**config.mk**
```make
export PLATFORM = asap7
export DESIGN_NAME = q2_lcd
export DESIGN_NICKNAME = d
export VERILOG_FILES = /design/src/rtl/q2_lcd.sv
export SDC_FILE = /design/constraint.sdc
export NUM_CORES = 1
export LEC_CHECK = 0
export BUFFER_PORTS_ARGS = -buffer_cell BUFx4_ASAP7_75t_R
export CELL_PAD_IN_SITES_DETAIL_PLACEMENT = 1
export CELL_PAD_IN_SITES_GLOBAL_PLACEMENT = 1
export CORE_MARGIN = 0.5
export CORE_UTILIZATION = 48
export CORNER = BC
export DETAILED_ROUTE_END_ITERATION = 10
export PLACE_DENSITY = 0.93
export SETUP_SLACK_MARGIN = 10.0
export SLEW_MARGIN = 20
export SYNTH_ARGS = -nofsm -noshare
export SYNTH_HDL_FRONTEND = slang
export SYNTH_SLANG_ARGS = --single-unit
```
**constraint.sdc**
```tcl
# times in ps, capacitances in fF
create_clock -name clk -period 430 [get_ports clk]
set_input_delay 107.5 -clock clk [delete_from_list [all_inputs] [get_ports clk]]
set_output_delay 107.5 -clock clk [all_outputs]
set_load 10 [all_outputs]
```
**src/rtl/q2_lcd.sv**
```systemverilog
// Memory-mapped HD44780-style character display controller on the q2 bus.
// CPU writes are decoded into LCD operations, queued, and replayed with enable/delay timing.
module q2_lcd #(
    parameter logic [11:0] ADDR        = 12'hFFF,
    parameter int          DEPTH_LOG2  = 3,
    parameter int          INIT_CYCLES = 15000,
    parameter int          E_CYCLES    = 1,
    parameter int          CMD_CYCLES  = 40,
    parameter int          CLR_CYCLES  = 1600
) (
    input  logic        clk,
    input  logic        rst,
    input  logic [11:0] abus,
    input  logic [11:0] dbus_in,
    output logic [11:0] dbus_out,
    output logic        dbus_oe,
    input  logic        wrm,
    input  logic        rdm,
    output logic        lcd_rs,
    output logic        lcd_e,
    output logic [7:0]  lcd_db,
    output logic        busy
);

    localparam int DEPTH = 1 << DEPTH_LOG2;
    localparam int CNT_W = $clog2(INIT_CYCLES + CLR_CYCLES + CMD_CYCLES + E_CYCLES + 2);

    typedef enum logic [2:0] {
        ST_POWERUP,
        ST_INIT,
        ST_IDLE,
        ST_SETUP,
        ST_PULSE,
        ST_WAIT
    } state_t;

    // ------------------------------------------------------------------
    // Bus write detect and command decode
    // ------------------------------------------------------------------
    logic       wr_q_reg;
    logic       accept;
    logic       push_req;
    logic [8:0] push_data;
    logic       unused_bits;

    assign accept      = wrm && !wr_q_reg && (abus == ADDR);
    assign unused_bits = ^dbus_in[11:9];

    always_ff @(posedge clk) begin
        if (rst) wr_q_reg <= 1'b0;
        else     wr_q_reg <= wrm;
    end

    always_comb begin
        push_req  = 1'b0;
        push_data = 9'h000;
        if (accept) begin
            if (!dbus_in[8]) begin
                push_req  = 1'b1;
                push_data = {1'b1, dbus_in[7:0]};
            end else if (dbus_in[7]) begin
                push_req  = 1'b1;
                push_data = {1'b0, 1'b1, dbus_in[6:0]};
            end else if (dbus_in[0]) begin
                push_req  = 1'b1;
                push_data = {1'b0, 8'h01};
            end
        end
    end

    // ------------------------------------------------------------------
    // Operation FIFO, entries are {rs, byte}
    // ------------------------------------------------------------------
    logic [8:0]            mem [DEPTH];
    logic [DEPTH_LOG2-1:0] wr_ptr_reg, rd_ptr_reg;
    logic [DEPTH_LOG2:0]   count_reg;
    logic                  full;
    logic                  empty;
    logic                  push_ok;
    logic                  pop;

    assign full    = (count_reg == (DEPTH_LOG2 + 1)'(DEPTH));
    assign empty   = (count_reg == '0);
    // Full is judged on the registered count, so a same-cycle pop cannot rescue a push.
    assign push_ok = push_req && !full;

    always_ff @(posedge clk) begin
        if (push_ok) mem[wr_ptr_reg] <= push_data;
    end

    always_ff @(posedge clk) begin
        if (rst) begin
            wr_ptr_reg <= '0;
            rd_ptr_reg <= '0;
            count_reg  <= '0;
        end else begin
            if (push_ok) wr_ptr_reg <= wr_ptr_reg + 1'b1;
            if (pop)     rd_ptr_reg <= rd_ptr_reg + 1'b1;
            case ({push_ok, pop})
                2'b10:   count_reg <= count_reg + 1'b1;
                2'b01:   count_reg <= count_reg - 1'b1;
                default: count_reg <= count_reg;
            endcase
        end
    end

    // ------------------------------------------------------------------
    // Display sequencer
    // ------------------------------------------------------------------
    state_t           state_reg, state_next;
    logic [CNT_W-1:0] cnt_reg, cnt_next;
    logic [1:0]       idx_reg, idx_next;
    logic             init_reg, init_next;
    logic             rs_reg, rs_next;
    logic [7:0]       db_reg, db_next;
    logic             e_reg, e_next;
    logic [CNT_W-1:0] wait_last;

    function automatic logic [7:0] init_byte(input logic [1:0] i);
        case (i)
            2'd0:    return 8'h38;
            2'd1:    return 8'h0C;
            2'd2:    return 8'h06;
            default: return 8'h01;
        endcase
    endfunction

    // Clear needs the long settle time; everything else uses the normal command delay.
    assign wait_last = (!rs_reg && db_reg == 8'h01) ? CNT_W'(CLR_CYCLES - 1)
                                                    : CNT_W'(CMD_CYCLES - 1);

    always_comb begin
        state_next = state_reg;
        cnt_next   = cnt_reg;
        idx_next   = idx_reg;
        init_next  = init_reg;
        rs_next    = rs_reg;
        db_next    = db_reg;
        pop        = 1'b0;
        case (state_reg)
            ST_POWERUP: begin
                if (cnt_reg == CNT_W'(INIT_CYCLES - 1)) begin
                    state_next = ST_INIT;
                    cnt_next   = '0;
                    idx_next   = 2'd0;
                    init_next  = 1'b1;
                end else begin
                    cnt_next = cnt_reg + 1'b1;
                end
            end
            ST_INIT: begin
                rs_next    = 1'b0;
                db_next    = init_byte(idx_reg);
                cnt_next   = '0;
                state_next = ST_SETUP;
            end
            ST_IDLE: begin
                if (!empty) begin
                    pop               = 1'b1;
                    {rs_next, db_next} = mem[rd_ptr_reg];
                    cnt_next          = '0;
                    state_next        = ST_SETUP;
                end
            end
            ST_SETUP: begin
                cnt_next   = '0;
                state_next = ST_PULSE;
            end
            ST_PULSE: begin
                if (cnt_reg == CNT_W'(E_CYCLES - 1)) begin
                    cnt_next   = '0;
                    state_next = ST_WAIT;
                end else begin
                    cnt_next = cnt_reg + 1'b1;
                end
            end
            ST_WAIT: begin
                if (cnt_reg == wait_last) begin
                    cnt_next = '0;
                    if (init_reg && idx_reg != 2'd3) begin
                        idx_next   = idx_reg + 1'b1;
                        state_next = ST_INIT;
                    end else begin
                        init_next  = 1'b0;
                        state_next = ST_IDLE;
                    end
                end else begin
                    cnt_next = cnt_reg + 1'b1;
                end
            end
            default: state_next = ST_POWERUP;
        endcase
        e_next = (state_next == ST_PULSE);
    end

    always_ff @(posedge clk) begin
        if (rst) begin
            state_reg <= ST_POWERUP;
            cnt_reg   <= '0;
            idx_reg   <= 2'd0;
            init_reg  <= 1'b1;
            rs_reg    <= 1'b0;
            db_reg    <= 8'h00;
            e_reg     <= 1'b0;
        end else begin
            state_reg <= state_next;
            cnt_reg   <= cnt_next;
            idx_reg   <= idx_next;
            init_reg  <= init_next;
            rs_reg    <= rs_next;
            db_reg    <= db_next;
            e_reg     <= e_next;
        end
    end

    assign lcd_rs   = rs_reg;
    assign lcd_db   = db_reg;
    assign lcd_e    = e_reg;
    assign busy     = (state_reg != ST_IDLE) || !empty;
    assign dbus_out = {11'h7FF, full};
    assign dbus_oe  = rdm && (abus == ADDR);

endmodule

```
# Word-level counts from Yosys, hierarchy flattened
# Memory sizes are Yosys's and may differ from the RTL's. A register that Yosys moved wholly into a read port is not among the register bits.
# Index checks and enable logic that the tools add are counted.
# word_totals
output_inout_bits,24
elab_cells,104
ramBits,72
n_memories,1
reg_bits,42
in_bits,28
# op_classes
n_eq_ne,22
mux,40
n_addsub,6
n_reduce_logical,24
# memory_table
name,words,word_bits,read_ports,rd_ports_with_merged_regs,write_ports,line,source
mem,8,9,1,1,1,74,logic [8:0] mem [DEPTH];
# op_table
cell,n
case mux 15 bit (5 select lines),1
2-to-1 mux 15 bit,4
2-to-1 mux 3 bit,6
2-to-1 mux 9 bit,2
case mux 3 bit (6 select lines),1
case mux 6 bit (3 select lines),1
2-to-1 mux 8 bit,2
case mux 8 bit (2 select lines),1
adder 15 x 1 -> 15 bit (second input constant),1
== test 15 x 11 -> 1 bit,1
== test 15 x 14 -> 1 bit (second input constant),1
zero test 15 bit,1
2-to-1 mux 1 bit,13
== test 12 bit (second input constant),1
inequality test 2 bit (second input constant),6
2-to-1 mux 11 bit,1
== test 3 bit (second input constant),3
== test 8 x 1 -> 1 bit (second input constant),1
2-to-1 mux 2 bit,4
case mux 4 bit (2 select lines),1
AND reduction 4 bit,2
adder 3 x 1 -> 3 bit (second input constant),2
== test 3 x 2 -> 1 bit (second input constant),2
logical AND 1 bit,6
other kinds (19),28

# Depth between registers and ports, before layout
# Gate-level depths: netlist of the first run.
# logic_depth
ltp_word,7
mapped_depth,12
depth_no_buf,11

# Worst setup path before layout of the first run
# No wires, ideal clock.
# synth_timing
path_type,input port to flip-flop
from,in abus[8]
to,reg count_reg[2]
setup_ps,15.0
n_path_buf,1
required_time_ps,415.0
setup_slack_ps,73.8
arrival_ps,341.1
stages,12
path_cell_list,AND4x1 > INVx1 > OR5x2 > BUFx6f > AND2x2 > FAx1 > INVx1 > OR5x1 > AO21x1 > OA21x2 > XNOR2x2 > AND2x2
# synth_via
elab_chain_len,6
word_cells_on_any_way,8
classes_between,eq/ne: 3; mux: 2; reduce/logical: 3
# synth_rtl
item,line,source
"start, declared",13,"input logic [11:0] abus,"
== test 12 bit (*),46,assign accept = wrm && !wr_q_reg && (abus == ADDR);
logical AND 1 bit (*),46,
2-to-1 mux 1 bit (*),57,if (accept) begin
logical AND 1 bit (*),85,assign push_ok = push_req && !full;
== test 2 x 1 -> 1 bit or == test 2 bit (tied branches),99,"case ({push_ok, pop})"
case mux 4 bit (2 select lines) or nonzero test 2 bit (tied branches),n/a,
"end signal, assigned",100,2'b10: count_reg <= count_reg + 1'b1;
"end signal, assigned",101,2'b01: count_reg <= count_reg - 1'b1;
"end signal, assigned",102,default: count_reg <= count_reg;
"end, declared",76,logic [DEPTH_LOG2:0] count_reg;
# Every way passes the cells marked *; elsewhere a longest branch is shown, timed or not.
# A chain may end at the register's enable or synchronous reset.

# Final worst setup path of the first run
# layout_timing
from,reg count_reg[1]
to,out busy
# layout_via
elab_chain_len,3
# layout_rtl
item,line,source
zero test 4 bit,83,assign empty = (count_reg == '0);
zero test 1 bit,219,assign busy = (state_reg != ST_IDLE) || !empty;
logical OR 1 bit,219,
"end, declared",22,output logic busy
# No other way between the ends.

==> qor.yml, run 1 <==
place:
  port_buffers: 37
  dpl-instance-area_sq_um: 91.24
  gp_congestion: 0.5951
  hpwl_um: 1182
synthesis:
  postSynthCellCount: 712
  netlist_area_sq_um: 89.16
  synth-seq-cells: 117
  yosysSeqAreaShare_pct: 38.27
  synth_cell_types: 37
  avgSynthCellArea_sq_um: 0.1252
  ys_warn_count: 1
  synth_ff_type: "DFFHQNx1"
  async_reset_ff_share_pct: 0
floorplan:
  die_y_um: 14.63
  dieArea_sq_um: 214.0
  fp.dieW_um: 14.63
  initial_utilization_pct: 48.73
  core_area_sq_um: 183.0
  io_pins: 52
  row_count: 50
power:
  peakVddDrop_uv: 3339
  pwr-share-seq_pct: 38.4
  finalPower_mw: 1.078
  p_comb_share_pct: 2.3
  switching_share_pct: 19.06
  power_density_nw_per_um2: 10960
  power_leakage_nw: 70.29
  p_int_mw: 0.8722
  p_sw_mw: 0.2054
  clkPwrFrac_pct: 59.3
drt:
  vias_per_cell: 7.396
  drc_errors: 0
  postRouteAntennaNets: 0
  first_pass_iters: 4
  drt_iter0_drc: 148
  finalWirelength_um: 1798
  dr_total_vias: 6168
  wl_per_cell_um: 2.156
layout:
  seqCellArea_sq_um: 34.13
  multi_input_area_sq_um: 46.52
  antenna_cells: 0
  nFillCells: 1193
  syn_to_final_growth_pct: 10.25
  design_area_sq_um: 98.30
  num-nets-final: 750
  post_route_cells_drive_above_1_share_pct: 34.20
  largest_reg_flops: 72
sta:
  slew_headroom_pct: 42.98
  finalSetupViolCount: 0
  period_share_pct: 78.05
  finalClockSkew_ps: 4.425
  fin_setup_tns_ps: 0
  tightest_slew_ps: 182.5
  finalMaxSlewViolations: 0
  rsz0062_at_grt: "no"
  hold_violations: 0
  fin_crit_ps: 335.6
  fmax_ghz: 2.980
global_routing:
  grt_max_degree: 50
  grt_overflow_total: 0
  grt_pass1_wl_um: 2873
  grt_use_total_pct: 10.61
  grt_pass1_vias: 5967
cts:
  clk_pin_slew_worst_paths_ps: 12
  cts.hold.buffers_added: 0
  htree_levels: 4
  ctsResizeCount: 0
  cts_buffers: 17
  cts_sinks: 117
  clock_latency_ps: 63
  post_cts.repair.setup_buffers: 0
  clock_path_buffers: 2
  tritoncts: "built"
  cts-root-buf: "BUFx4"
critical_path:
  startpoint: "count_reg[1]"
  critical_path_class: "register to output pin"
  worstPathArrival_ps: 228
  crit_fanout: 7
  r2r_slack_ps: 124
  timing.rr.start: "state_reg[2]"
  cp.required_ps: 323
  cp-start-kind: "register"
  endpoint_kind: "output pin"
min_path:
  hold_start: "mem[5][0]"
  hold_path_class: "register to register"
flow_run:
  drv_cap: 0
run_status:
  outcome: "finished, final reports clean"
## synthesized netlist by cell type, types with 4 or more instances
cell type / instances / area [sq um]
OR5x1: 6 / 0.6998
NOR3x1: 4 / 0.6415
NAND2x1: 131 / 11.46
INVx1: 72 / 3.149
AOI21x1: 13 / 1.516
BUFx3: 8 / 0.6998
XOR2x2: 5 / 0.8019
NOR2x1: 10 / 0.8748
AO32x1: 4 / 0.4666
OR4x1: 13 / 1.327
AND5x1: 4 / 0.4666
DFFHQNx1: 117 / 34.12
AND3x1: 18 / 1.575
BUFx2: 43 / 3.135
BUFx6f: 5 / 0.7290
OA211x2: 46 / 5.365
OR2x2: 5 / 0.4374
AND4x1: 18 / 1.837
AND2x2: 27 / 2.362
XNOR2x2: 5 / 0.8019
OA21x2: 81 / 8.267
OR3x1: 32 / 2.799
OAI21x1: 10 / 1.166
AO21x1: 17 / 1.487
## final cells by class
type                            count  area share, %
Clock inverter                      3         0.2966
Tie cell                           11         0.4895
Multi-Input combinational cell    462          47.33
Tap cell                          100          2.966
Inverter                           72          3.204
Sequential cell                   117          34.72
Timing Repair Buffer               40          4.109
Clock buffer                       29          6.882
## routing by layer
metal | vias up | track usage, % | routed length (um)
M7 | - | 0 | 0
M3 | 248 | 22.76 | 953
M4 | 65 | 2.442 | 115
M5 | 0 | 3.486 | 56
M1 | 2404 | - | -
M2 | 3451 | 22.79 | 673
M6 | 0 | 0 | 0
## critical path: stages, from the launching register on
cell      delay (ps)
DFFHQNx1          55
AND4x1            38
AND4x1            36
INVx1              9
BUFx4             26
## path summary, 6_finish.rpt
check,end,depth (start not counted)
setup / recovery,busy,4
hold / removal,mem[5][0],2
setup reg to reg,count_reg[2],11
hold reg to reg,mem[5][0],2
## cell usage in the layout, fill, tap and decap left out, drive strengths merged
master	netlist	final
AOI21	13	13
NAND3	1	1
BUF	60	69
XOR2	5	5
AND4	19	19
NOR2	10	10
NAND2	133	133
OA33	1	1
AO32	4	4
TIEHI	1	11
FA	1	1
INV	72	75
OA211	46	46
XNOR2	7	7
AND3	19	19
AO31	1	1
AND2	27	27
OR3	32	32
OR5	7	7
OA31	2	2
DFFHQN	117	117
AND5	4	4
OAI21	10	10
AO21	17	17
OR4	13	13
NOR3	4	4
OA21	81	81
OR2	5	5
## power groups by stage
stage          Clock, mW  Sequential, mW  Combinational (mW)
6_report           0.639           0.414              0.0252
3_3_place_gp           0           0.427              0.0248
5_1_grt            0.656           0.414              0.0261
3_5_place_dp           0           0.427              0.0251
2_1_floorplan          0           0.425              0.0209
4_1_cts            0.641           0.414              0.0252
## through the flow
step	instances	utilization, %	setup WS, ps	hold WS, ps
finish	834	53.72	94.41	45.65
global route	834	53.72	87.80	46.83
CTS	834	53.72	93.66	45.75
detailed placement	802	49.86	47.86	45.18
global placement	802	49.86	51.33	44.53
floorplan	722	-	73.85	43.63
## cells by family (layout without fill, tap and decap cells)
family | Yosys count | count (layout) | synth area share [%]
other | 1 | 11 | 0.04906
xor gates and xnor gates | 12 | 12 | 2.191
and+or+nand+nor | 274 | 274 | 28.36
AOI/OAI and AO/OA | 175 | 175 | 21.41
DFF | 117 | 117 | 38.27
buffers and inverters | 132 | 144 | 9.501
adders and majority gates | 1 | 1 | 0.2289
(Power assumes the default switching activity.)
==> run 2: changes to the inputs <==
==> constraint.sdc (replaced) <==
# times in ps, capacitances in fF
create_clock -name clk -period 340 [get_ports clk]
set_input_delay 85 -clock clk [delete_from_list [all_inputs] [get_ports clk]]
set_output_delay 85 -clock clk [all_outputs]
set_load 10 [all_outputs]
==> run 2 against run 1 <==
Net effect: sequential share of layout area is 0.25 points lower; final area rose by 0.71%; via count shrank 0.78%; total power increased by 17%; global-route usage grew 0.37 points; flip-flop and latch count is the same; worst setup slack got worse by 69 ps; register-to-register slack lost 69 ps.
==> qor.yml, run 2 (synthesis gave the netlist of run 1 again) <==
run_status:
  outcome: "finished, final reports clean"
cts:
  cts_buffers: 17  # unchanged
  clock_path_buffers: 2  # unchanged
  cts.hold.buffers_added: 0  # unchanged
  htree_levels: 4  # unchanged
  ctsResizeCount: 0  # unchanged
  tritoncts: "built"
  clk_pin_slew_worst_paths_ps: 12  # about the same
  cts-root-buf: "BUFx4"
  clock_latency_ps: 62  # about the same
  post_cts.repair.setup_buffers: 0  # unchanged
  cts_sinks: 117  # unchanged
layout:
  largest_reg_flops: 72  # unchanged
  nFillCells: 1223  # +2.5%
  final_cell_mix: "131 x NAND2x1, 116 x DFFHQNx1, 81 x OA21x2, 72 x INVx1, 46 x OA211x2"
  antenna_cells: 0  # unchanged
  num-nets-final: 763  # +1.7%
  syn_to_final_growth_pct: 11.04
  layout_commonest_cell: "NAND2x1"
  post_route_cells_drive_above_1_share_pct: 35.34  # +1.1 points
global_routing:
  grt_pass1_wl_um: 2954  # +2.8%
  grt_overflow_total: 0  # unchanged
  grt_max_degree: 27  # -46%
  grt_use_total_pct: 10.98  # +0.37 points
  grt_pass1_vias: 6112  # +2.4%
critical_path:
  worstPathArrival_ps: 229  # about the same
  crit_family: "simple AND/OR/NAND/NOR gates"
  crit_fanout: 7  # unchanged
  cp.required_ps: 255  # -68 ps
  slowest_stage: "DFFHQNx1"
  path_cells: "AND4x1 -> AND4x1 -> INVx1 -> BUFx4"
  cp_slowest_stage_delay_ps: 56  # +2 ps
  cp_common_cell: "AND4x1"
  cp-start-kind: "register"
  path_buf_inv: 2  # unchanged
  endpoint_kind: "output pin"
  critical_path_class: "register to output pin"
sta:
  finalSetupViolCount: 0  # unchanged
  period_share_pct: 92.47
  fin_crit_ps: 314.4
  finalClockSkew_ps: 4.541  # +0.1159 ps
  rsz0062_at_grt: "no"
  fin_setup_tns_ps: 0  # unchanged
  slew_headroom_pct: 66.58  # +24 points
  tightest_slew_ps: 107.0  # -75.51 ps
  finalMaxSlewViolations: 0  # unchanged
  fmax_ghz: 3.181
  hold_violations: 0  # unchanged
power:
  power_leakage_nw: 71.29  # +1.4%
  peakVddDrop_uv: 3616  # +8.3%
  power_density_nw_per_um2: 12780  # +17%
  finalPower_mw: 1.265  # +17%
floorplan:
  core_area_sq_um: 183.0  # unchanged
  fp.dieW_um: 14.63  # unchanged
  row_count: 50  # unchanged
  dieArea_sq_um: 214.0  # unchanged
  io_pins: 52  # unchanged
  die_y_um: 14.63  # unchanged
  initial_utilization_pct: 48.73  # unchanged
drt:
  dr_total_vias: 6120  # -0.78%
  drc_errors: 0  # unchanged
  wl_m2_um: 666  # -1.0%
  wl_m4_um: 116  # +0.87%
  drt_iter0_drc: 94  # -36%
  finalWirelength_um: 1846  # +2.7%
  vias_per_cell: 7.226  # -2.3%
  postRouteAntennaNets: 0  # unchanged
  wl_per_cell_um: 2.179  # +1.1%
  route.m3.wl_um: 1014  # +6.4%
  first_pass_iters: 3  # -1
place:
  hpwl_um: 1245  # +5.3%
  port_buffers: 37  # unchanged
  gp_congestion: 0.5445  # -8.5%
min_path:
  hold_path_class: "input pin to register"
flow_run:
  drv_cap: 0  # unchanged
## run 2: changes by cell type in the layout (fill, tap and decap cells not counted), moves of 2 or more
cell	before	now
CKINVDCx5p33	0	2
INVx5	1	3
BUFx3	3	15
BUFx4f	4	0
BUFx24	6	3
INVx3	1	3
## run 2: stage by stage
stage / setup WS (ps) / hold slack, ps / instance area (sq um) / utilization, % / instances
after global placement: 16.02 / 44.50 / 92.50 / 50.55 / 815
after CTS: 25.04 / 40.81 / 99.00 / 54.10 / 847
final: 25.61 / 41.44 / 99.00 / 54.10 / 847
after floorplan: 10.84 / 43.63 / 89.65 / - / 722
after detailed placement: 13.72 / 44.85 / 92.50 / 50.55 / 815
after global routing: 17.65 / 38.99 / 99.00 / 54.10 / 847
## run 2: per-layer routing
metal / vias to the layer above / share of wire (%) / track usage [%]
M6: 0 / 0 / 0
M1: 2430 / - / -
M5: 0 / 2.6 / 2.789
M3: 251 / 55 / 25.06
M7: - / 0 / 0
M4: 56 / 6.3 / 2.740
M2: 3383 / 36 / 22.28
## run 2: final timing paths
check	startpoint	endpoint	slack [ps]	depth (start not counted)
setup / recovery	count_reg[1]	busy	26	4
hold / removal	rst	cnt_reg[1]	41	2
setup reg to reg	state_reg[0]	count_reg[2]	55	11
hold reg to reg	mem[3][1]	mem[3][1]	46	2
## run 2: area by class of cell
class	instances	area (sq um)	area share [%]
clock buffer	23	5.220	5.272
clock inverter	9	1.283	1.296
inverter	72	3.149	3.181
multi-input combinational	462	46.58	47.05
sequential	117	34.13	34.48
tap	100	2.916	2.946
tie	11	0.4811	0.4860
timing repair buffer	53	5.234	5.287
## run 2: power breakdown
group,total [mW],internal [mW],switching (mW)
Clock,0.710,0.457,0.253
Sequential,0.523,0.520,0.00280
Combinational,0.0326,0.0135,0.0191
Total,1.27,0.990,0.275
## run 2: worst register-to-register path, delay by kind of cell, from the launching register on
| family | cells | stage delay, ps |
|---|---|---|
| compound gates | 2 | 30 |
| buf+inv | 2 | 40 |
| fa+ha+maj | 1 | 14 |
| xor+xnor | 1 | 20 |
| simple gates | 5 | 120 |
| flops | 1 | 52 |
==> run 3: changes to the inputs <==
--- a/config.mk
+++ b/config.mk
@@ -5,6 +5,7 @@
 export SDC_FILE = /design/constraint.sdc
 export NUM_CORES = 1
 export LEC_CHECK = 0
+export ABC_AREA = 1
 export BUFFER_PORTS_ARGS = -buffer_cell BUFx4_ASAP7_75t_R
 export CELL_PAD_IN_SITES_DETAIL_PLACEMENT = 1
 export CELL_PAD_IN_SITES_GLOBAL_PLACEMENT = 1
==> run 3 against run 2 <==
Net effect: synthesized area up 13%; via count up 11%; routed wire length up 8.0%; flip-flop and latch count unchanged; register-to-register slack better by 37 ps; clock power down 11%; critical path type unchanged; critical endpoint unchanged.
==> qor.yml, run 3 <==
run_status:
  outcome: "finished, final reports clean"
drt:
  first_pass_iters: 3  # unchanged
  dr_total_vias: 6801  # +11%
  wl_per_cell_um: 2.058  # -5.6%
  finalWirelength_um: 1994  # +8.0%
  vias_per_cell: 7.019  # -2.9%
  postRouteAntennaNets: 0  # unchanged
  drc_errors: 0  # unchanged
  drt_iter0_drc: 112  # +19%
critical_path:
  endpoint_kind: "output pin"
  cp_slowest_stage_delay_ps: 57  # about the same
  cp-start-kind: "register"
  worstPathArrival_ps: 231  # about the same
  crit_fanout: 11  # +4
  critical_path_class: "register to output pin"
  path_cells: "INVx4 -> NOR2x2 -> NAND2x2 -> INVx2 -> NAND2x1 -> BUFx4"
  slowest_stage: "DFFHQNx2"
  cp.required_ps: 255  # about the same
layout:
  final_cell_mix: "155 x OAI21x1, 128 x INVx1, 116 x DFFHQNx1, 61 x NAND2x1, 60 x NOR2x1"
  num-nets-final: 879  # +15%
  design_area_sq_um: 108.8  # +9.9%
  post_route_cells_drive_above_1_share_pct: 23.52  # -12 points
  syn_to_final_growth_pct: 8.083
  largest_reg_flops: 72  # unchanged
  layout_commonest_cell: "OAI21x1"
  antenna_cells: 0  # unchanged
  nFillCells: 1433  # +17%
  stdcell_count: 969  # +14%
power:
  peakVddDrop_uv: 3730  # +3.2%
  power_density_nw_per_um2: 10960  # -14%
  power_leakage_nw: 73.86  # +3.6%
synthesis:
  netlist_area_sq_um: 100.6  # +13%
  yosys.area.top_type: "DFFHQNx1"
  yosys-top-cells-area: "DFFHQNx1 34%, OAI21x1 18%, INVx1 5.6%"
  avgSynthCellArea_sq_um: 0.1207  # -3.6%
  yosysSeqAreaShare_pct: 33.90  # -4.4 points
  async_reset_ff_share_pct: 0  # unchanged
  synth-seq-cells: 117  # unchanged
  ys_warn_count: 1  # unchanged
  synth.most_common_cell: "OAI21x1"
  synthTopCellsByCount: "155 x OAI21x1, 129 x INVx1, 117 x DFFHQNx1"
  synth_cell_types: 37  # unchanged
  netlist.area_leader.share_pct: 33.90  # -4.4 points
  synth_ff_type: "DFFHQNx1"
  postSynthCellCount: 834  # +17%
sta:
  slew_headroom_pct: 65.23  # -1.3 points
  hold_violations: 0  # unchanged
  rsz0062_at_grt: "no"
  period_share_pct: 92.90  # +0.43 points
  finalSetupViolCount: 0  # unchanged
  fin_setup_tns_ps: 0  # unchanged
  fin_crit_ps: 315.9  # +1.462 ps
  finalMaxSlewViolations: 0  # unchanged
  finalHoldWorstSlack_ps: 42.04  # +0.5939 ps
  fmax_ghz: 3.166  # -0.46%
  tightest_slew_ps: 111.3  # +4.317 ps
  finalClockSkew_ps: 4.139  # -0.4019 ps
cts:
  htree_levels: 4  # unchanged
  tritoncts: "built"
  cts.hold.buffers_added: 0  # unchanged
  cts_buffers: 17  # unchanged
  clock_latency_ps: 62  # about the same
  cts_sinks: 117  # unchanged
  clk_pin_slew_worst_paths_ps: 11  # about the same
  clock_path_buffers: 2  # unchanged
  ctsResizeCount: 1  # +1
  cts-root-buf: "BUFx4"
  post_cts.repair.setup_buffers: 0  # unchanged
floorplan:
  dieArea_sq_um: 239.6  # +12%
  fp.dieW_um: 15.48  # +5.8%
  initial_utilization_pct: 48.78  # +0.056 points
  io_pins: 52  # unchanged
  die_y_um: 15.48  # +5.8%
  row_count: 53  # +6.0%
  core_area_sq_um: 206.3  # +13%
global_routing:
  grt_util_m3_pct: 22.75  # -2.3 points
  use_m4_pct: 2.617  # -0.12 points
  grtUsagem2_pct: 23.09  # +0.81 points
  grt_pass1_wl_um: 3225  # +9.2%
  grt_pass1_vias: 6757  # +11%
  grt_max_degree: 36  # +33%
  busiest_layer: "M2"
  grt_use_total_pct: 10.50  # -0.47 points
  grt_overflow_total: 0  # unchanged
place:
  gp_congestion: 0.5500  # +1.0%
  placed_cells: 937  # +15%
  hpwl_um: 1419  # +14%
  dpl-instance-area_sq_um: 103.4  # +12%
  port_buffers: 37  # unchanged
flow_run:
  drv_cap: 0  # unchanged
min_path:
  hold_path_class: "register to register"
[run 3: cell families (layout without fill, tap and decap cells)]
group,Yosys count,after routing,synth area share [%]
adders and majority gates,1,1,0.2028
and+or+nand+nor,213,213,20.60
xor gates and xnor gates,10,10,1.594
buffers and inverters,201,220,11.97
DFF,117,117,33.90
AOI/OAI and AO/OA,291,291,31.70
other,1,11,0.04346
[run 3: layout make-up]
| class | count | area [sq um] | area share, % |
|---|---|---|---|
| multi-input cells | 515 | 54.44 | 50.05 |
| flip-flops and latches | 117 | 34.13 | 31.38 |
| inverters | 133 | 5.934 | 5.455 |
| repair buffers | 55 | 5.351 | 4.919 |
| clock buffers | 27 | 4.957 | 4.557 |
| well taps | 106 | 3.091 | 2.841 |
| tie cells | 11 | 0.4811 | 0.4423 |
| clock inverters | 5 | 0.3937 | 0.3619 |
[run 3: routing by layer]
layer | wire length (um) | part of all wire, %
M7 | 0 | 0
M6 | 0 | 0
M5 | 45 | 2.3
M4 | 133 | 6.7
M3 | 1059 | 53
M2 | 755 | 38
[run 3: metrics by stage]
stage          worst slack, ps  util, %  power, mW
4_1_cts                  12.08    52.72      1.195
3_5_place_dp             38.83    50.12     0.5785
6_report                 24.15    52.72      1.192
3_3_place_gp             40.58    50.12     0.5782
5_1_grt                  15.89    52.72      1.214
2_1_floorplan            91.40        -     0.5695
[run 3: path summary, 6_finish.rpt]
| kind | startpoint | end | slack (ps) | cells after the start |
|---|---|---|---|---|
| max reg2reg | state_reg[2] | cnt_reg[10] | 91 | 9 |
| min reg2reg | mem[7][2] | mem[7][2] | 42 | 3 |
| min | mem[7][2] | mem[7][2] | 42 | 3 |
| max | state_reg[2] | busy | 24 | 6 |
[run 3: critical path, delay by kind of cell, from the launching register on]
family / cells / cell delay, ps
flops: 1 / 57
buf+inv: 3 / 61
simple gates: 3 / 48
[run 3: where the power goes]
group / switching [mW] / leakage [nW] / total [mW] / internal, mW
sequential: 0.00202 / 19.1 / 0.524 / 0.522
combinational: 0.0241 / 49.9 / 0.0395 / 0.0153
clock: 0.226 / 4.88 / 0.629 / 0.403
